This design was run with modified .lib files in place of the original ASAP7 PDK's. Gate delays, capacitances and power were changed (see the excerpt below), so these are not the results of the original ASAP7. The PDK's .lef, .gds and wire RC files are unchanged.

[config.mk]
export PLATFORM = asap7
export DESIGN_NAME = muldiv_unit_flat
export DESIGN_NICKNAME = d
export VERILOG_FILES = /design/src/rtl/muldiv_unit_if.sv /design/src/rtl/muldiv_unit.sv /design/src/flat_wrapper.sv
export SDC_FILE = /design/constraint.sdc
export NUM_CORES = 1
export LEC_CHECK = 0
export ABC_AREA = 1
export BC_NLDM_LIB_FILES = /design/modified/asap7sc7p5t_AO_RVT_FF_nldm_211120.lib /design/modified/asap7sc7p5t_INVBUF_RVT_FF_nldm_220122.lib /design/modified/asap7sc7p5t_OA_RVT_FF_nldm_211120.lib /design/modified/asap7sc7p5t_SIMPLE_RVT_FF_nldm_211120.lib /design/modified/asap7sc7p5t_SEQ_RVT_FF_nldm_220123.lib
export BUFFER_PORTS_ARGS = -buffer_cell BUFx2_ASAP7_75t_R
export CAP_MARGIN = 10
export CORE_AREA = 1 1 29.8 30
export CORNER = BC
export DETAILED_ROUTE_END_ITERATION = 12
export DIE_AREA = 0 0 30.8 31
export MAX_ROUTING_LAYER = M5
export SLEW_MARGIN = 20
export SYNTH_ARGS = -nofsm -noshare
export SYNTH_HDL_FRONTEND = slang
export SYNTH_SLANG_ARGS = --single-unit
[constraint.sdc]
# times in ps, capacitances in fF
create_clock -name clk -period 260 [get_ports clk]
set_input_delay 13 -clock clk [delete_from_list [all_inputs] [get_ports clk]]
set_output_delay 13 -clock clk [all_outputs]
set_load 5 [all_outputs]
[src/rtl/muldiv_unit_if.sv]
// EX-stage request/response bundle between the pipeline and the multiply/divide unit.
interface muldiv_unit_if #(
    parameter int unsigned WIDTH = 32
);
    logic             i_StartE;
    logic [1:0]       i_OpE;
    logic [WIDTH-1:0] i_SrcAE;
    logic [WIDTH-1:0] i_SrcBE;
    logic             i_MfhiE;
    logic             i_MfloE;
    logic             i_MthiE;
    logic             i_MtloE;
    logic             i_FlushE;
    logic [WIDTH-1:0] o_HiLoE;
    logic             o_BusyE;
    logic             o_StallReqE;

    // Pipeline side: issues requests, observes results and stall.
    modport master (
        output i_StartE, i_OpE, i_SrcAE, i_SrcBE,
        output i_MfhiE, i_MfloE, i_MthiE, i_MtloE, i_FlushE,
        input  o_HiLoE, o_BusyE, o_StallReqE
    );

    // Unit side: consumes requests, produces results and stall.
    modport slave (
        input  i_StartE, i_OpE, i_SrcAE, i_SrcBE,
        input  i_MfhiE, i_MfloE, i_MthiE, i_MtloE, i_FlushE,
        output o_HiLoE, o_BusyE, o_StallReqE
    );
endinterface

[src/rtl/muldiv_unit.sv]
// Iterative radix-2 multiply/divide unit owning the HI/LO register pair.
module muldiv_unit #(
    parameter int unsigned WIDTH = 32
) (
    input  logic        clk,
    input  logic        rst,
    muldiv_unit_if.slave bus
);
    localparam int unsigned W2 = 2 * WIDTH;
    localparam int unsigned CW = $clog2(WIDTH + 1);

    typedef enum logic [1:0] {
        S_IDLE = 2'd0,
        S_RUN  = 2'd1,
        S_FIX  = 2'd2
    } state_e;

    state_e           state_q, state_d;
    logic [CW-1:0]    cnt_q, cnt_d;
    logic [1:0]       op_q, op_d;
    logic [W2-1:0]    acc_q, acc_d;
    logic [WIDTH-1:0] b_q, b_d;
    logic             neg_q, neg_d;
    logic             rsign_q, rsign_d;
    logic             dz_q, dz_d;
    logic [WIDTH-1:0] a_raw_q, a_raw_d;
    logic [WIDTH-1:0] hi_q, hi_d;
    logic [WIDTH-1:0] lo_q, lo_d;

    logic             signed_op;
    logic [WIDTH-1:0] a_mag, b_mag;
    logic [WIDTH:0]   sum, rem_sh, diff;
    logic             any_req;

    // Operand magnitudes for the start cycle; MULTU/DIVU use raw values.
    assign signed_op = ~bus.i_OpE[0];
    assign a_mag = (signed_op && bus.i_SrcAE[WIDTH-1]) ? -bus.i_SrcAE : bus.i_SrcAE;
    assign b_mag = (signed_op && bus.i_SrcBE[WIDTH-1]) ? -bus.i_SrcBE : bus.i_SrcBE;

    // Stall is combinational so the hazard unit sees it in the same cycle.
    assign any_req         = bus.i_StartE | bus.i_MfhiE | bus.i_MfloE | bus.i_MthiE | bus.i_MtloE;
    assign bus.o_BusyE     = (state_q != S_IDLE);
    assign bus.o_StallReqE = bus.o_BusyE & any_req & ~bus.i_FlushE;
    assign bus.o_HiLoE     = bus.i_MfhiE ? hi_q : lo_q;

    // State and datapath registers; reset discards any partial result.
    always_ff @(posedge clk or posedge rst) begin
        if (rst) begin
            state_q <= S_IDLE;
            cnt_q   <= '0;
            op_q    <= '0;
            acc_q   <= '0;
            b_q     <= '0;
            neg_q   <= 1'b0;
            rsign_q <= 1'b0;
            dz_q    <= 1'b0;
            a_raw_q <= '0;
            hi_q    <= '0;
            lo_q    <= '0;
        end else begin
            state_q <= state_d;
            cnt_q   <= cnt_d;
            op_q    <= op_d;
            acc_q   <= acc_d;
            b_q     <= b_d;
            neg_q   <= neg_d;
            rsign_q <= rsign_d;
            dz_q    <= dz_d;
            a_raw_q <= a_raw_d;
            hi_q    <= hi_d;
            lo_q    <= lo_d;
        end
    end

    // Next-state: accept in IDLE, one shift-add/shift-subtract step per RUN cycle, sign fix-up in FIX.
    always_comb begin
        state_d = state_q;
        cnt_d   = cnt_q;
        op_d    = op_q;
        acc_d   = acc_q;
        b_d     = b_q;
        neg_d   = neg_q;
        rsign_d = rsign_q;
        dz_d    = dz_q;
        a_raw_d = a_raw_q;
        hi_d    = hi_q;
        lo_d    = lo_q;
        sum     = '0;
        rem_sh  = '0;
        diff    = '0;

        case (state_q)
            S_IDLE: begin
                if (!bus.i_FlushE) begin
                    if (bus.i_StartE) begin
                        state_d = S_RUN;
                        cnt_d   = '0;
                        op_d    = bus.i_OpE;
                        acc_d   = {WIDTH'(0), a_mag};
                        b_d     = b_mag;
                        neg_d   = signed_op & (bus.i_SrcAE[WIDTH-1] ^ bus.i_SrcBE[WIDTH-1]);
                        rsign_d = signed_op & bus.i_SrcAE[WIDTH-1];
                        dz_d    = (bus.i_SrcBE == '0);
                        a_raw_d = bus.i_SrcAE;
                    end else begin
                        if (bus.i_MthiE) hi_d = bus.i_SrcAE;
                        if (bus.i_MtloE) lo_d = bus.i_SrcAE;
                    end
                end
            end
            S_RUN: begin
                cnt_d = cnt_q + CW'(1);
                if (cnt_q == CW'(WIDTH - 1)) state_d = S_FIX;
                if (!op_q[1]) begin
                    // Multiply: conditionally add multiplicand into the upper half, then shift right.
                    sum = {1'b0, acc_q[W2-1:WIDTH]} + {1'b0, b_q};
                    if (acc_q[0]) acc_d = {sum, acc_q[WIDTH-1:1]};
                    else          acc_d = {1'b0, acc_q[W2-1:1]};
                end else begin
                    // Divide: shift remainder/quotient left, keep the subtraction if it did not borrow.
                    rem_sh = {acc_q[W2-1:WIDTH], acc_q[WIDTH-1]};
                    diff   = rem_sh - {1'b0, b_q};
                    if (!diff[WIDTH]) acc_d = {diff[WIDTH-1:0], acc_q[WIDTH-2:0], 1'b1};
                    else              acc_d = {rem_sh[WIDTH-1:0], acc_q[WIDTH-2:0], 1'b0};
                end
            end
            S_FIX: begin
                state_d = S_IDLE;
                if (!op_q[1]) begin
                    {hi_d, lo_d} = neg_q ? -acc_q : acc_q;
                end else if (dz_q) begin
                    hi_d = a_raw_q;
                    lo_d = '1;
                end else begin
                    lo_d = neg_q   ? -acc_q[WIDTH-1:0]  : acc_q[WIDTH-1:0];
                    hi_d = rsign_q ? -acc_q[W2-1:WIDTH] : acc_q[W2-1:WIDTH];
                end
            end
            default: state_d = S_IDLE;
        endcase
    end
endmodule

[src/flat_wrapper.sv]
// flat-port wrapper written by rule: the top's interface ports become plain ports
module muldiv_unit_flat 
#(
    parameter int unsigned WIDTH = 32
)
  (clk, rst, bus_i_StartE, bus_i_OpE, bus_i_SrcAE, bus_i_SrcBE, bus_i_MfhiE, bus_i_MfloE, bus_i_MthiE, bus_i_MtloE, bus_i_FlushE, bus_o_HiLoE, bus_o_BusyE, bus_o_StallReqE);
  muldiv_unit_if #(.WIDTH(WIDTH)) bus_i ();
  input  logic clk;
  input  logic rst;
  input wire logic [$bits(bus_i.i_StartE)-1:0] bus_i_StartE;
  input wire logic [$bits(bus_i.i_OpE)-1:0] bus_i_OpE;
  input wire logic [$bits(bus_i.i_SrcAE)-1:0] bus_i_SrcAE;
  input wire logic [$bits(bus_i.i_SrcBE)-1:0] bus_i_SrcBE;
  input wire logic [$bits(bus_i.i_MfhiE)-1:0] bus_i_MfhiE;
  input wire logic [$bits(bus_i.i_MfloE)-1:0] bus_i_MfloE;
  input wire logic [$bits(bus_i.i_MthiE)-1:0] bus_i_MthiE;
  input wire logic [$bits(bus_i.i_MtloE)-1:0] bus_i_MtloE;
  input wire logic [$bits(bus_i.i_FlushE)-1:0] bus_i_FlushE;
  output wire logic [$bits(bus_i.o_HiLoE)-1:0] bus_o_HiLoE;
  output wire logic [$bits(bus_i.o_BusyE)-1:0] bus_o_BusyE;
  output wire logic [$bits(bus_i.o_StallReqE)-1:0] bus_o_StallReqE;
  assign bus_i.i_StartE = bus_i_StartE;
  assign bus_i.i_OpE = bus_i_OpE;
  assign bus_i.i_SrcAE = bus_i_SrcAE;
  assign bus_i.i_SrcBE = bus_i_SrcBE;
  assign bus_i.i_MfhiE = bus_i_MfhiE;
  assign bus_i.i_MfloE = bus_i_MfloE;
  assign bus_i.i_MthiE = bus_i_MthiE;
  assign bus_i.i_MtloE = bus_i_MtloE;
  assign bus_i.i_FlushE = bus_i_FlushE;
  assign bus_o_HiLoE = bus_i.o_HiLoE;
  assign bus_o_BusyE = bus_i.o_BusyE;
  assign bus_o_StallReqE = bus_i.o_StallReqE;
  muldiv_unit #(.WIDTH(WIDTH)) u_core (.clk(clk), .rst(rst), .bus(bus_i));
endmodule
[asap7_excerpts/config.mk]
# Some lines of asap7/config.mk
# The design's config.mk overrides what is set with ?=.
export DONT_USE_CELLS          = *x1p*_ASAP7* *xp*_ASAP7*
export DONT_USE_CELLS          += SDF* ICG*
export MIN_ROUTING_LAYER       ?= M2
export MIN_CLK_ROUTING_LAYER   ?= M4
export MAX_ROUTING_LAYER       ?= M7
[asap7_excerpts/tech.lef]
# Some lines of asap7/lef/asap7_tech_1x_201209.lef
LAYER M1
  TYPE ROUTING ;
  DIRECTION VERTICAL ;
  PITCH 0.036 ;
  WIDTH 0.018 ;
END M1
LAYER M2
  TYPE ROUTING ;
  DIRECTION HORIZONTAL ;
  WIDTH 0.018 ;
  PITCH 0.045 0.036 ;
END M2
LAYER M3
  TYPE ROUTING ;
  DIRECTION VERTICAL ;
  PITCH 0.036 ;
  WIDTH 0.018 ;
END M3
LAYER M4
  TYPE ROUTING ;
  DIRECTION HORIZONTAL ;
  PITCH 0.048 ;
  WIDTH 0.024 ;
END M4
LAYER M5
  TYPE ROUTING ;
  DIRECTION VERTICAL ;
  PITCH 0.048 ;
  WIDTH 0.024 ;
END M5
LAYER M6
  TYPE ROUTING ;
  DIRECTION HORIZONTAL ;
  PITCH 0.064 ;
  WIDTH 0.032 ;
END M6
LAYER M7
  TYPE ROUTING ;
  DIRECTION VERTICAL ;
  PITCH 0.064 ;
  WIDTH 0.032 ;
  TYPE ROUTING ;
  DIRECTION VERTICAL ;
END M7
# Some lines of asap7/lef/asap7sc7p5t_28_R_1x_220121a.lef
SITE asap7sc7p5t
  CLASS CORE ;
  SIZE 0.054 BY 0.270 ;
END asap7sc7p5t
[asap7_excerpts/setRC.tcl]
# Some lines of asap7/setRC.tcl
# Resistance in kohm and capacitance in fF, per um of wire. Final timing uses extracted values instead.
set_layer_rc -layer M2 -resistance 4.62311E-02 -capacitance 1.84542E-01
set_layer_rc -layer M3 -resistance 3.63251E-02 -capacitance 1.53955E-01
set_layer_rc -layer M4 -resistance 2.03083E-02 -capacitance 1.89434E-01
set_layer_rc -layer M5 -resistance 1.93005E-02 -capacitance 1.71593E-01
set_layer_rc -layer M6 -resistance 1.18619E-02 -capacitance 1.76146E-01
set_layer_rc -layer M7 -resistance 1.25311E-02 -capacitance 1.47030E-01
set_wire_rc -signal -resistance 3.23151E-02 -capacitance 1.73323E-01
set_wire_rc -clock -resistance 5.13971E-02 -capacitance 1.44549E-01
[asap7_excerpts/modified/cells.lib]
/* modified .lib (not the original values) */
/* An excerpt, not the whole library; the values are the modified ones that the flow read. Cells:
   for some kinds of gate, the type with the most instances after synthesis of the first run. It
   also covers part of the worst setup path after synthesis of the first run. Delay tables are given
   for some arcs of that path, cut to the rows and columns near its slews and loads. Where several
   tables fit an arc's edges, the slowest sets its delay; tables that set no delay on this path are
   left out. The other tables are samples, cut to their first index points. All files have the units
   and conditions of the first. Other cells, attributes and tables are omitted. */
/* /design/modified/asap7sc7p5t_AO_RVT_FF_nldm_211120.lib (modified) */
library (asap7sc7p5t_AO_RVT_FF_nldm_211120) {
  delay_model : table_lookup;
  capacitive_load_unit (1,ff);
  leakage_power_unit : "1pW";
  time_unit : "1ps";
  voltage_unit : "1V";
  nom_voltage : 0.77;
  lu_table_template (delay_template_7x7_x1) {
    variable_1 : input_net_transition;
    variable_2 : total_output_net_capacitance;
  }
  power_lut_template (power_template_7x7_x1) {
    variable_1 : input_transition_time;
    variable_2 : total_output_net_capacitance;
  }
  cell (AO21x1_ASAP7_75t_R) {
    area : 0.08748;
    leakage_power () {
      value : 201.757;
    }
    pin (Y) {
      direction : output;
      function : "(A1 * A2) + (B)";
      internal_power () {
        related_pin : "B";
        when : "(!A1 * !A2)";
        rise_power (power_template_7x7_x1) {
          index_1 ("5, 10, 20");
          index_2 ("0.72, 1.44, 2.88");
          values ( \
            "0.151967, 0.159116, 0.165316", \
            "0.14467, 0.150553, 0.15697", \
            "0.140398, 0.14573, 0.152507" \
          );
        }
      }
    }
    pin (A1) {
      direction : input;
      capacitance : 0.539407;
      rise_capacitance : 0.539407;
      fall_capacitance : 0.532089;
    }
    pin (A2) {
      direction : input;
      capacitance : 0.551731;
      rise_capacitance : 0.551731;
      fall_capacitance : 0.551581;
    }
    pin (B) {
      direction : input;
      capacitance : 0.551983;
      rise_capacitance : 0.545332;
      fall_capacitance : 0.551983;
    }
  }
  cell (AOI21x1_ASAP7_75t_R) {
    area : 0.11664;
    pin (Y) {
      direction : output;
      function : "(!A1 * !B) + (!A2 * !B)";
      timing () {
        related_pin : "A2";
        timing_sense : negative_unate;
        timing_type : combinational;
        cell_fall (delay_template_7x7_x1) {
          index_1 ("5, 10, 20, 40");
          index_2 ("0.72, 1.44");
          values ( \
            "4.77417, 5.95488", \
            "5.47401, 6.72491", \
            "6.52303, 7.93705", \
            "7.9218, 9.70215" \
          );
        }
      }
    }
    pin (A1) {
      direction : input;
      capacitance : 1.07862;
      rise_capacitance : 1.06425;
      fall_capacitance : 1.07862;
    }
    pin (A2) {
      direction : input;
      capacitance : 0.9481;
      rise_capacitance : 0.947291;
      fall_capacitance : 0.9481;
    }
    pin (B) {
      direction : input;
      capacitance : 1.08021;
      rise_capacitance : 1.08021;
      fall_capacitance : 1.07804;
    }
  }
}
/* /design/modified/asap7sc7p5t_INVBUF_RVT_FF_nldm_220122.lib (modified) */
library (asap7sc7p5t_INVBUF_RVT_FF_nldm_211120) {
  lu_table_template (delay_template_7x7_x1) {
    variable_1 : input_net_transition;
    variable_2 : total_output_net_capacitance;
  }
  cell (BUFx12f_ASAP7_75t_R) {
    area : 0.26244;
    pin (Y) {
      direction : output;
      function : "A";
      timing () {
        related_pin : "A";
        timing_sense : positive_unate;
        timing_type : combinational;
        cell_rise (delay_template_7x7_x1) {
          index_1 ("20, 40, 80");
          index_2 ("5.76, 11.52, 23.04");
          values ( \
            "17.3561, 19.4205, 22.9688", \
            "21.1071, 23.2058, 26.8139", \
            "25.9415, 28.152, 31.8106" \
          );
        }
      }
    }
    pin (A) {
      direction : input;
      capacitance : 3.07007;
      rise_capacitance : 3.07007;
      fall_capacitance : 3.06435;
    }
  }
  cell (BUFx2_ASAP7_75t_R) {
    area : 0.0729;
    leakage_power () {
      value : 134.817;
    }
    pin (Y) {
      direction : output;
      function : "A";
    }
    pin (A) {
      direction : input;
      capacitance : 0.68091;
      rise_capacitance : 0.68091;
      fall_capacitance : 0.680513;
    }
  }
  cell (INVx1_ASAP7_75t_R) {
    area : 0.04374;
    leakage_power () {
      value : 61.3185;
    }
    pin (Y) {
      direction : output;
      function : "!A";
      timing () {
        related_pin : "A";
        timing_sense : negative_unate;
        timing_type : combinational;
        cell_rise (delay_template_7x7_x1) {
          index_1 ("20, 40");
          index_2 ("2.88, 5.76, 11.52");
          values ( \
            "10.7698, 15.8642, 25.9368", \
            "14.3653, 20.5078, 30.7401" \
          );
        }
      }
    }
    pin (A) {
      direction : input;
      capacitance : 0.69739;
      rise_capacitance : 0.697352;
      fall_capacitance : 0.69739;
    }
  }
}
/* /design/modified/asap7sc7p5t_OA_RVT_FF_nldm_211120.lib (modified) */
library (asap7sc7p5t_OA_RVT_FF_nldm_211120) {
  lu_table_template (delay_template_7x7_x1) {
    variable_1 : input_net_transition;
    variable_2 : total_output_net_capacitance;
  }
  power_lut_template (power_template_7x7_x1) {
    variable_1 : input_transition_time;
    variable_2 : total_output_net_capacitance;
  }
  cell (OAI21x1_ASAP7_75t_R) {
    area : 0.11664;
    leakage_power () {
      value : 175.823;
    }
    pin (Y) {
      direction : output;
      function : "(!A1 * !A2) + (!B)";
      timing () {
        related_pin : "A1";
        timing_sense : negative_unate;
        timing_type : combinational;
        cell_rise (delay_template_7x7_x1) {
          index_1 ("10, 20");
          index_2 ("0.72, 1.44, 2.88, 5.76");
          values ( \
            "5.7516, 6.9397, 9.28223, 13.8918", \
            "7.3344, 8.80394, 11.3132, 15.9604" \
          );
        }
      }
      internal_power () {
        related_pin : "B";
        when : "(!A1 * A2)";
        rise_power (power_template_7x7_x1) {
          index_1 ("5, 10");
          index_2 ("0.72, 1.44, 2.88");
          values ( \
            "0.762163, 0.7769, 0.797397", \
            "0.744506, 0.753399, 0.772189" \
          );
        }
      }
    }
    pin (A1) {
      direction : input;
      capacitance : 1.11529;
      rise_capacitance : 1.11529;
      fall_capacitance : 1.10243;
    }
    pin (A2) {
      direction : input;
      capacitance : 0.971028;
      rise_capacitance : 0.969849;
      fall_capacitance : 0.971028;
    }
    pin (B) {
      direction : input;
      capacitance : 1.241;
      rise_capacitance : 1.24044;
      fall_capacitance : 1.241;
    }
  }
}
/* /design/modified/asap7sc7p5t_SIMPLE_RVT_FF_nldm_211120.lib (modified) */
library (asap7sc7p5t_SIMPLE_RVT_FF_nldm_250407) {
  lu_table_template (delay_template_7x7) {
    variable_1 : input_net_transition;
    variable_2 : total_output_net_capacitance;
  }
  cell (AND2x2_ASAP7_75t_R) {
    area : 0.08748;
    cell_leakage_power : 158.104;
    leakage_power () {
      value : 158.104;
    }
    pin (Y) {
      direction : output;
      function : "(A * B)";
    }
    pin (A) {
      direction : input;
      capacitance : 0.650356;
      rise_capacitance : 0.650356;
      fall_capacitance : 0.637371;
    }
    pin (B) {
      direction : input;
      capacitance : 0.663563;
      rise_capacitance : 0.66256;
      fall_capacitance : 0.663563;
    }
  }
  cell (AND3x1_ASAP7_75t_R) {
    area : 0.08748;
    pin (Y) {
      direction : output;
      function : "(A * B * C)";
      timing () {
        related_pin : "C";
        timing_sense : positive_unate;
        timing_type : combinational;
        cell_rise (delay_template_7x7) {
          index_1 ("20, 40");
          index_2 ("1.44, 2.88, 5.76");
          values ( \
            "15.3442, 18.5155, 24.2001", \
            "16.6222, 19.8474, 25.6198" \
          );
        }
      }
    }
    pin (A) {
      direction : input;
      capacitance : 0.75132;
      rise_capacitance : 0.750285;
      fall_capacitance : 0.75132;
    }
    pin (B) {
      direction : input;
      capacitance : 0.704314;
      rise_capacitance : 0.704314;
      fall_capacitance : 0.691467;
    }
    pin (C) {
      direction : input;
      capacitance : 0.74223;
      rise_capacitance : 0.74223;
      fall_capacitance : 0.7285;
    }
  }
  cell (FAx1_ASAP7_75t_R) {
    area : 0.20412;
    pin (CON) {
      direction : output;
      function : "(!A * !B) + (!A * !CI) + (!B * !CI)";
      timing () {
        related_pin : "CI";
        timing_sense : negative_unate;
        timing_type : combinational;
        when : "(!A * B)";
        cell_rise (delay_template_7x7) {
          index_1 ("5, 10, 20, 40");
          index_2 ("0.72, 1.44, 2.88, 5.76");
          values ( \
            "12.5316, 16.142, 23.1832, 37.073", \
            "13.8572, 17.491, 24.5828, 38.5168", \
            "16.7232, 20.3407, 27.4398, 41.4247", \
            "21.425, 25.8239, 33.3452, 47.3366" \
          );
        }
      }
    }
    pin (SN) {
      direction : output;
      function : "(A * B * !CI) + (A * !B * CI) + (!A * B * CI) + (!A * !B * !CI)";
    }
    pin (A) {
      direction : input;
      capacitance : 2.26804;
      rise_capacitance : 2.26804;
      fall_capacitance : 2.26595;
    }
    pin (B) {
      direction : input;
      capacitance : 2.4886;
      rise_capacitance : 2.48497;
      fall_capacitance : 2.4886;
    }
    pin (CI) {
      direction : input;
      capacitance : 1.83293;
      rise_capacitance : 1.83043;
      fall_capacitance : 1.83293;
    }
  }
  cell (MAJx2_ASAP7_75t_R) {
    area : 0.13122;
    cell_leakage_power : 309.776;
    leakage_power () {
      value : 309.776;
    }
    pin (Y) {
      direction : output;
      function : "(A * B) + (A * C) + (B * C)";
    }
    pin (A) {
      direction : input;
      capacitance : 0.732699;
      rise_capacitance : 0.732699;
      fall_capacitance : 0.732359;
    }
    pin (B) {
      direction : input;
      capacitance : 1.38828;
      rise_capacitance : 1.37601;
      fall_capacitance : 1.38828;
    }
    pin (C) {
      direction : input;
      capacitance : 1.19554;
      rise_capacitance : 1.19271;
      fall_capacitance : 1.19554;
    }
  }
  cell (NAND2x1_ASAP7_75t_R) {
    area : 0.08748;
    cell_leakage_power : 129.25;
    leakage_power () {
      value : 129.25;
    }
    pin (Y) {
      direction : output;
      function : "(!A) + (!B)";
      timing () {
        related_pin : "A";
        timing_sense : negative_unate;
        timing_type : combinational;
        cell_rise (delay_template_7x7) {
          index_1 ("5, 10");
          index_2 ("0.72, 1.44");
          values ( \
            "5.50601, 6.92761", \
            "6.66973, 8.09982" \
          );
        }
      }
    }
    pin (A) {
      direction : input;
      capacitance : 1.20846;
      rise_capacitance : 1.20846;
      fall_capacitance : 1.17075;
    }
    pin (B) {
      direction : input;
      capacitance : 1.21022;
      rise_capacitance : 1.20841;
      fall_capacitance : 1.21022;
    }
  }
  cell (NOR2x1_ASAP7_75t_R) {
    area : 0.08748;
    cell_leakage_power : 75.2316;
    leakage_power () {
      value : 75.2316;
    }
    pin (Y) {
      direction : output;
      function : "(!A * !B)";
      timing () {
        related_pin : "B";
        timing_sense : negative_unate;
        timing_type : combinational;
        cell_fall (delay_template_7x7) {
          index_1 ("10, 20, 40");
          index_2 ("0.72, 1.44, 2.88, 5.76");
          values ( \
            "5.53312, 7.07641, 9.81178, 15.1163", \
            "6.87203, 8.91267, 12.176, 17.5588", \
            "8.67064, 11.3232, 15.6058, 22.2722" \
          );
        }
      }
    }
    pin (A) {
      direction : input;
      capacitance : 1.34001;
      rise_capacitance : 1.29488;
      fall_capacitance : 1.34001;
    }
    pin (B) {
      direction : input;
      capacitance : 1.35815;
      rise_capacitance : 1.35815;
      fall_capacitance : 1.35574;
    }
  }
  cell (OR2x2_ASAP7_75t_R) {
    area : 0.08748;
    cell_leakage_power : 231.754;
    leakage_power () {
      value : 231.754;
    }
    pin (Y) {
      direction : output;
      function : "(A) + (B)";
      timing () {
        related_pin : "A";
        timing_sense : positive_unate;
        timing_type : combinational;
        cell_rise (delay_template_7x7) {
          index_1 ("5, 10");
          index_2 ("1.44, 2.88");
          values ( \
            "13.998, 16.3062", \
            "15.5275, 17.8297" \
          );
        }
      }
    }
    pin (A) {
      direction : input;
      capacitance : 0.706166;
      rise_capacitance : 0.690659;
      fall_capacitance : 0.706166;
    }
    pin (B) {
      direction : input;
      capacitance : 0.703612;
      rise_capacitance : 0.703612;
      fall_capacitance : 0.702909;
    }
  }
  cell (TIEHIx1_ASAP7_75t_R) {
    area : 0.04374;
    cell_leakage_power : 1.11565;
    leakage_power () {
      value : 1.11565;
    }
    pin (H) {
      direction : output;
      function : "1";
    }
  }
  cell (XOR2x2_ASAP7_75t_R) {
    area : 0.16038;
    cell_leakage_power : 309.131;
    leakage_power () {
      value : 309.131;
    }
    pin (Y) {
      direction : output;
      function : "(A * !B) + (!A * B)";
      timing () {
        related_pin : "A";
        timing_sense : non_unate;
        timing_type : combinational;
        cell_rise (delay_template_7x7) {
          index_1 ("5, 10, 20");
          index_2 ("5.76, 11.52, 23.04");
          values ( \
            "19.87, 25.1022, 35.1003", \
            "20.8413, 26.0737, 36.071", \
            "22.5299, 27.7637, 37.7654" \
          );
        }
      }
    }
    pin (A) {
      direction : input;
      capacitance : 1.08545;
      rise_capacitance : 1.0014;
      fall_capacitance : 1.08545;
    }
    pin (B) {
      direction : input;
      capacitance : 1.1791;
      rise_capacitance : 1.1791;
      fall_capacitance : 1.17197;
    }
  }
}
/* /design/modified/asap7sc7p5t_SEQ_RVT_FF_nldm_220123.lib (modified) */
library (asap7sc7p5t_SEQ_RVT_FF_nldm_220123) {
  lu_table_template (delay_template_7x7) {
    variable_1 : input_net_transition;
    variable_2 : total_output_net_capacitance;
  }
  power_lut_template (passive_power_template_7x1) {
    variable_1 : input_transition_time;
  }
  cell (DFFASRHQNx1_ASAP7_75t_R) {
    area : 0.37908;
    leakage_power () {
      value : 310.794;
    }
    pin (QN) {
      direction : output;
      function : "IQN";
      timing () {
        related_pin : "CLK";
        timing_sense : non_unate;
        timing_type : rising_edge;
        cell_fall (delay_template_7x7) {
          index_1 ("5, 10");
          index_2 ("2.88, 5.76");
          values ( \
            "36.9377, 44.548", \
            "38.1527, 45.7607" \
          );
        }
      }
    }
    pin (CLK) {
      direction : input;
      capacitance : 0.417616;
      rise_capacitance : 0.417616;
      fall_capacitance : 0.417455;
      internal_power () {
        when : "(!D * !RESETN * !SETN * !QN)";
        rise_power (passive_power_template_7x1) {
          index_1 ("5, 10");
          values ( \
            "0.54858, 0.540642" \
          );
        }
      }
    }
    pin (D) {
      direction : input;
      capacitance : 0.517446;
      rise_capacitance : 0.517446;
      fall_capacitance : 0.515024;
    }
    pin (RESETN) {
      direction : input;
      capacitance : 0.666414;
      rise_capacitance : 0.666414;
      fall_capacitance : 0.664251;
    }
    pin (SETN) {
      direction : input;
      capacitance : 0.966502;
      rise_capacitance : 0.964551;
      fall_capacitance : 0.966502;
    }
    ff (IQN,IQNN) {
      clear : "!SETN";
      clocked_on : "CLK";
      next_state : "!D";
      preset : "!RESETN";
    }
  }
}
(results with the modified .lib)
==> Use of the excerpt's cells after synthesis of the first run <==
{ "synth_cell_usage": {"columns": ["cell", "n", "total_area_um2"], "rows": [
  ["INVx1", 455, 19.902],
  ["OAI21x1", 395, 46.073],
  ["AO21x1", 367, 32.105],
  ["NAND2x1", 303, 26.506],
  ["NOR2x1", 228, 19.945],
  ["DFFASRHQNx1", 204, 77.332],
  ["AND2x2", 154, 13.472],
  ["XOR2x2", 150, 24.057],
  ["BUFx2", 123, 8.967],
  ["AND3x1", 82, 7.173],
  ["AOI21x1", 55, 6.415],
  ["OR2x2", 15, 1.312],
  ["MAJx2", 8, 1.050],
  ["BUFx12f", 3, 0.787],
  ["FAx1", 2, 0.408],
  ["TIEHIx1", 1, 0.044],
  ["other types (28)", 361, 43.376],
  ["total", 2906, 328.925]
]} }

==> Slew, load and delay along the worst setup path after synthesis of the first run <==
No wires, ideal clock.
{ "synth_launch": {"path_type": "flip-flop to flip-flop", "launch_clock_arrival_ps": 0.0} }
{ "synth_arcs": {"columns": ["cell", "arc", "edge_in_out", "input_slew_ps", "fanout", "output_load_fF", "cell_delay_ps", "t_out_ps"], "rows": [
  ["DFFASRHQNx1", "CLK to QN", "rise to fall", 0.0, 7, 5.60, 42.9, 42.9],
  ["INVx1", "A to Y", "fall to rise", 31.4, 4, 4.32, 15.7, 58.6],
  ["NOR2x1", "B to Y", "rise to fall", 21.4, 2, 2.40, 11.3, 69.9],
  ["FAx1", "CI to CON", "fall to rise", 15.2, 2, 1.82, 20.8, 90.7],
  ["AND3x1", "C to Y", "rise to rise", 35.0, 2, 2.09, 17.7, 108.5],
  ["OAI21x1", "A2 to Y", "rise to fall", 12.3, 3, 2.74, 7.4, 115.8],
  ["OAI21x1", "A1 to Y", "fall to rise", 11.5, 4, 4.10, 11.6, 127.4],
  ["AOI21x1", "A2 to Y", "rise to fall", 18.7, 1, 0.97, 6.9, 134.2],
  ["OAI21x1", "A2 to Y", "fall to rise", 8.6, 2, 2.00, 7.4, 141.7],
  ["XOR2x2", "A to Y", "rise to rise", 11.1, 6, 13.28, 27.8, 169.5],
  ["BUFx12f", "A to Y", "rise to rise", 28.2, 10, 13.58, 21.6, 191.1],
  ["NOR2x1", "B to Y", "rise to fall", 13.3, 1, 1.10, 6.9, 198.0],
  ["OAI21x1", "A1 to Y", "fall to rise", 11.0, 1, 0.70, 5.9, 203.8],
  ["INVx1", "A to Y", "rise to fall", 7.1, 1, 0.97, 3.9, 207.7],
  ["OAI21x1", "A2 to Y", "fall to rise", 4.6, 1, 0.52, 4.4, 212.1]
]} }
{ "synth_capture": {"arrival_time_ps": 212.1, "required_time_ps": 248.2, "slack_ps": 36.1} }

(results with the modified .lib)
==> results of run 1 <==
## Yosys cell counts, types with 2 or more instances
library cell | instances | area, sq um
AND4x1 | 20 | 2.04
OA22x2 | 2 | 0.292
INVx1 | 455 | 19.9
AO21x1 | 367 | 32.1
AOI21x1 | 55 | 6.42
AOI22x1 | 8 | 1.17
AND2x2 | 154 | 13.5
BUFx12f | 3 | 0.787
AO32x1 | 8 | 0.933
NOR2x1 | 228 | 19.9
OA211x2 | 2 | 0.233
MAJx2 | 8 | 1.05
OAI21x1 | 395 | 46.1
OA21x2 | 117 | 11.9
BUFx2 | 123 | 8.97
BUFx4f | 7 | 0.816
XNOR2x2 | 42 | 6.74
INVx3 | 2 | 0.146
OR5x1 | 7 | 0.816
DFFASRHQNx1 | 204 | 77.3
OR4x1 | 8 | 0.816
XOR2x2 | 150 | 24.1
NAND2x2 | 4 | 0.583
INVx2 | 13 | 0.758
AO221x1 | 20 | 2.92
OAI22x1 | 2 | 0.292
OR2x2 | 15 | 1.31
OR3x1 | 5 | 0.437
BUFx6f | 14 | 2.04
AND5x1 | 2 | 0.233
NAND3x1 | 13 | 2.08
AO22x1 | 48 | 6.30
FAx1 | 2 | 0.408
BUFx3 | 10 | 0.875
NAND2x1 | 303 | 26.5
AND3x1 | 82 | 7.17
## report_power, final
| group | internal, W | switching [W] |
|---|---|---|
| Clock | 0.000573 | 0.000440 |
| Sequential | 0.00291 | 0.000696 |
| Combinational | 0.00649 | 0.00571 |
## worst max-delay path, stage by stage, from the launching register on
cell	delay, ps
DFFASRHQNx1	35
INVx1	14
NOR2x1	12
FAx1	23
AND3x1	19
OAI21x1	8
OAI21x1	13
AOI21x1	8
OAI21x1	8
XOR2x2	30
BUFx6f	26
NOR2x1	8
OAI21x1	6
INVx1	4
OAI21x1	5
## per-stage QoR
step | cell area, sq um | worst slack (ps) | hold slack [ps] | total power [W] | util (%)
2_1_floorplan | 338 | 31.6 | 12.9 | 0.0145 | -
3_3_place_gp | 347 | 28.7 | 27.7 | 0.0155 | 41.8
3_5_place_dp | 348 | 25.7 | 27.1 | 0.0156 | 41.9
4_1_cts | 373 | 24.7 | 0.365 | 0.0168 | 44.9
5_1_grt | 373 | 14.9 | 2.94 | 0.0173 | 44.9
6_report | 373 | 23.4 | 3.75 | 0.0168 | 44.9
## area by class of cell
class / count / area, sq um / share of cell area, %
Tap cell: 268 / 7.81 / 2.10
Sequential cell: 204 / 77.3 / 20.7
Inverter: 471 / 21.0 / 5.62
Multi-Input combinational cell: 2072 / 217 / 58.2
Clock inverter: 5 / 0.627 / 0.168
Timing Repair Buffer: 457 / 35.6 / 9.56
Clock buffer: 17 / 4.40 / 1.18
Tie cell: 204 / 8.92 / 2.39
## repair_timing
action	CTS	global route
resized for setup	0	0
hold buffers	276	0
endpoints found under the setup margin	0	0
hold endpoints to repair	367	0
## how the worst max path moves through the flow
| stage | end | slack [ps] | depth (start not counted) |
|---|---|---|---|
| finish | u_core.acc_q[33] | 23 | 14 |
| CTS | u_core.acc_q[33] | 25 | 14 |
| detailed placement | u_core.acc_q[33] | 26 | 14 |
| floorplan | u_core.a_raw_q[0] | 32 | 1 |
| global placement | u_core.acc_q[33] | 29 | 14 |
| global route | u_core.acc_q[32] | 15 | 14 |
## flip-flops by register name (all words and copies together), names as in the netlist, 2 cells and up
register / cells
u_core.acc_q: 64
u_core.a_raw_q: 32
u_core.b_q: 32
u_core.hi_q: 32
u_core.lo_q: 32
u_core.cnt_q: 6
u_core.state_q: 2
## per-layer routing
layer | vias up | global-route usage (%)
M7 | - | -
M6 | 0 | -
M5 | 0 | 1.39
M4 | 87 | 2.07
M3 | 1429 | 23.4
M2 | 15133 | 28.6
M1 | 10255 | -
## cell families after synthesis
logic type / count (synthesis) / synth area share (%)
AND/OR/NAND/NOR: 844 / 23.0
AO/OA/AOI/OAI: 1025 / 33.1
buffers and inverters: 629 / 10.5
XOR/XNOR: 193 / 9.41
adder cells (fa/ha/maj): 10 / 0.443
flip-flops: 204 / 23.5
other: 1 / 0.0133
==> metrics.txt, run 1 <==
status=complete, no violations; Mapped Area=329 sq um; top_reg_cell synth=DFFASRHQNx1; synth unique cells=44; gpl congestion=0.671; area grow syn2layout=13.3%; Tot GR Track Use=14.9%; Max Cap Viol=0; largest net degree at the start of global routing=76; RR Startpoint=u_core.acc_q[31]; NumNets Final=3499; CTS tree=built; worst-case clock buffer depth=3; Starting Density=39.6%; hold path start=bus_i_SrcAE[4]; antenna cells=0; share of cells above drive strength 1=29.0%; CP Class=reg -> reg; Via density=7.28; Die ar.=955 sq um; final setup fails=0; M3 wire length=4480 um; Hold Vio Cnt, Final=0; gr ovfl total=0; wl on M2=3750 um; Final Critical Period=237 ps; cell area power density=45100 nW/um^2; syn avg cell area=0.113 sq um; Chip Width=30.8 um; drt wl/cell=2.51 um; path depth of the worst reg2reg path=14; Fillers=4670; initial DRC count=462; post-synthesis sequential area ratio=23.5%; routed via count=26904; Hold EP=u_core.a_raw_q[4]; RSZ-0062 raised after global routing=no; root buf cell=BUFx8; Port Buffers=107; clock skew=9.02 ps; FF+latch count, synth=204; first-pass GRT wire length=13800 um; HP Class=in -> reg; Final Non-Filler Cells=3698; CP Launch Point=u_core.acc_q[31]; chip height=31 um; Worst R2R End=u_core.acc_q[33]; antenna-violating nets left=0; CP arrival=301 ps; number of top-level pins=108; Slew @ Worst Pin=183 ps; final slew viol count=0; clock latency on the worst-skew pair=76 ps; FFs w/ async S/R, synth=100%; DR top layer=M5; setup TNS=0 ps; commonest non-fill, non-tap cell in the layout=INVx1; DPL Wire Length=7170 um; Rows=107; total wire length=9270 um; share of the clock period used by the worst path=91.0%; M4 routed WL=886 um; vias in the first global route=23852; R2R setup slack=23 ps; depth of the worst hold-timing path=6; synthesized netlist cell count=2906; element type at the critical path start=flip-flop; DP Cell Count=3400; Crit Path Max Fanout=14; total CTS buffers=13; CP Data Required Time=324 ps; Clock transition at path regs=18 ps; Worst Setup End Kind=flip-flop; YS warnings=1; clk sinks=204; core area=830 sq um; max frequency=4.23 GHz; Remaining DRCs=0; commonest cells after routing, fill and taps aside=INVx1, OAI21x1, BUFx2; Setup Buffers After CTS=0; leakage=380 nW; number of H-tree levels=1; worst vdd ir=16.0 mV; 1st-pass router iterations=5; Max-slew headroom=42.8%
Note: power is estimated with default switching activity, not from simulation.
==> run 2, diff against run 1 <==
--- a/config.mk
+++ b/config.mk
@@ -16,2 +16,3 @@
 export MAX_ROUTING_LAYER = M5
+export SETUP_SLACK_MARGIN = 2.0
 export SLEW_MARGIN = 20
==> constraint.sdc (replaced) <==
# times in ps, capacitances in fF
create_clock -name clk -period 260 [get_ports clk]
set_input_delay 65 -clock clk [delete_from_list [all_inputs] [get_ports clk]]
set_output_delay 65 -clock clk [all_outputs]
set_load 5 [all_outputs]
(results with the modified .lib)
==> metrics.txt, run 2 (synthesized netlist as in run 1, its figures left out) <==
status=complete, no violations; area grow syn2layout=8.20%; post_cts resized=0 (unchanged); Clk pwr share=6.5% (+0.5 points); Max Cap Viol=0 (unchanged); final slew viol count=0 (unchanged); setup slack at placement=18.8 ps (-6.88 ps); final setup fails=0 (unchanged); Rows=107 (unchanged); leakage=364 nW (-4.0%); multi-input logic area=217 sq um (unchanged); NetSw=0.00681 W (-0.48%); clock skew=11.9 ps (+2.88 ps); Internal=0.0100 W (+0.27%); Worst Setup End Kind=output pin; CP Data Required Time=195 ps (-129 ps); max FFs per register=64 (unchanged); Top cell by count, worst path=INVx1; Die ar.=955 sq um (unchanged); sequential power share=21.3% (about the same); Clock transition at path regs=17 ps (about the same); Slew @ Worst Pin=250 ps (+66.7 ps); Tot GR Track Use=14.4% (-0.53 points); DP Area=350 sq um (+0.64%); CP arrival=180 ps (-120 ps); worst vdd ir=13.9 mV (-13%); CTS tree=built; chip height=31 um (unchanged); RSZ-0062 raised after global routing=no; Chip Width=30.8 um (unchanged); vias in the first global route=22282 (-6.6%); final core occ=42.9% (-2.0 points); initial DRC count=507 (+9.7%); Final Critical Period=245 ps (+8.81 ps); drt wl/cell=2.58 um (+2.9%); DPL Wire Length=7220 um (+0.63%); CP Class=reg -> out; Crit Path Max Fanout=5 (-9); net switching fraction of the power=40.5% (-0.18 points); Slowest cell on crit path=DFFASRHQNx1; share of the clock period used by the worst path=94.4% (+3.4 points); HP Class=in -> async; worst-case clock buffer depth=3 (unchanged); number of H-tree levels=1 (unchanged); commonest non-fill, non-tap cell in the layout=INVx1; clock latency on the worst-skew pair=78 ps (+2 ps); gpl congestion=0.676 (+0.76%); share of cells above drive strength 1=23.6% (-5.4 points); Crit path largest cell delay=42 ps (+7 ps); antenna cells=0 (unchanged); Final Non-Filler Cells=3454 (-6.6%); total CTS buffers=13 (unchanged); setup TNS=0 ps (unchanged); Starting Density=39.6% (unchanged); max frequency=4.07 GHz (-3.6%); clk sinks=204 (unchanged); fin worst setup slack=14.5 ps (-8.81 ps); storage element area=77.3 sq um (unchanged); first-pass GRT wire length=13300 um (-3.9%); antenna-violating nets left=0 (unchanged); 1st-pass router iterations=4 (-1); root buf cell=BUFx8; core area=830 sq um (unchanged); Via density=7.40 (+1.7%); number of top-level pins=108 (unchanged); Remaining DRCs=0 (unchanged); Combinational Power Share=72.3% (-0.2 points); Hold Vio Cnt, Final=0 (unchanged); gr ovfl total=0 (unchanged); cell area after layout=356 sq um (-4.5%); element type at the critical path start=flip-flop; NumNets Final=3255 (-7.0%); Port Buffers=107 (unchanged); commonest cells after routing, fill and taps aside=INVx1, OAI21x1, AO21x1; crit-path cells=AND2x2 -> INVx1 -> NAND3x1 -> INVx1 -> BUFx2; cell area power density=47300 nW/um^2 (+4.7%); DP Cell Count=3424 (+0.71%); Fillers=4624 (-0.99%); routed via count=25558 (-5.0%); Max-slew headroom=22.0% (-21 points); largest net degree at the start of global routing=72 (-5.3%); total wire length=8910 um (-3.9%); largest reg by FF count=u_core.acc_q
[run 2: power by group through the flow]
| stage | sequential [W] | combinational, W | clock, W |
|---|---|---|---|
| final | 0.00357 | 0.0122 | 0.00109 |
| after global routing | 0.00360 | 0.0126 | 0.00114 |
| after CTS | 0.00356 | 0.0121 | 0.00110 |
| after detailed placement | 0.00361 | 0.0121 | 0 |
| after global placement | 0.00361 | 0.0121 | 0 |
| after floorplan | 0.00338 | 0.0111 | 0 |
[run 2: area by class of cell]
cell class,instances,area share (%)
multi-input cells,2072,61.0
inverters,471,5.89
clock buffers,17,1.35
tie cells,204,2.51
flip-flops and latches,204,21.7
clock inverters,5,0.193
well taps,268,2.20
repair buffers,213,5.15
[run 2: repair_timing]
action / 4_1_cts / 5_1_grt
hold buffers: 4 / 3
endpoints found under the hold margin: 4 / 3
setup buffers: 1 / 0
setup endpoints to repair: 2 / 0
[run 2: worst max-delay path, delay by kind of cell, from the launching register on]
kind          cells  cell delay, ps
buf+inv           3              38
simple gates      2              25
flops             1              42
[run 2: worst paths after layout]
kind	startpoint	end	slack [ps]	cells after the start
worst max-delay path	u_core.state_q[1]	bus_o_StallReqE	15	5
worst min-delay path	rst	u_core.a_raw_q[24]	3	2
worst max register to register	u_core.acc_q[57]	u_core.acc_q[33]	23	13
worst min register to register	u_core.acc_q[8]	u_core.acc_q[8]	33	1
max in group asynchronous	rst	u_core.acc_q[31]	161	3
min in group clk	bus_i_SrcAE[3]	u_core.a_raw_q[3]	6	2
[run 2: metrics by stage]
step | hold slack, ps | total power (W)
floorplan | 30.9 | 0.0145
global placement | 33.0 | 0.0157
detailed placement | 33.3 | 0.0157
CTS | 0.166 | 0.0168
global route | 0.563 | 0.0173
finish | 3.36 | 0.0168
[run 2: metal layers]
layer	share of wire, %	wire length (um)	global-route usage, %
M2	42	3720	28.5
M3	48	4240	22.0
M4	9.1	812	1.97
M5	1.6	140	1.21
M6	0	0	-
M7	0	0	-
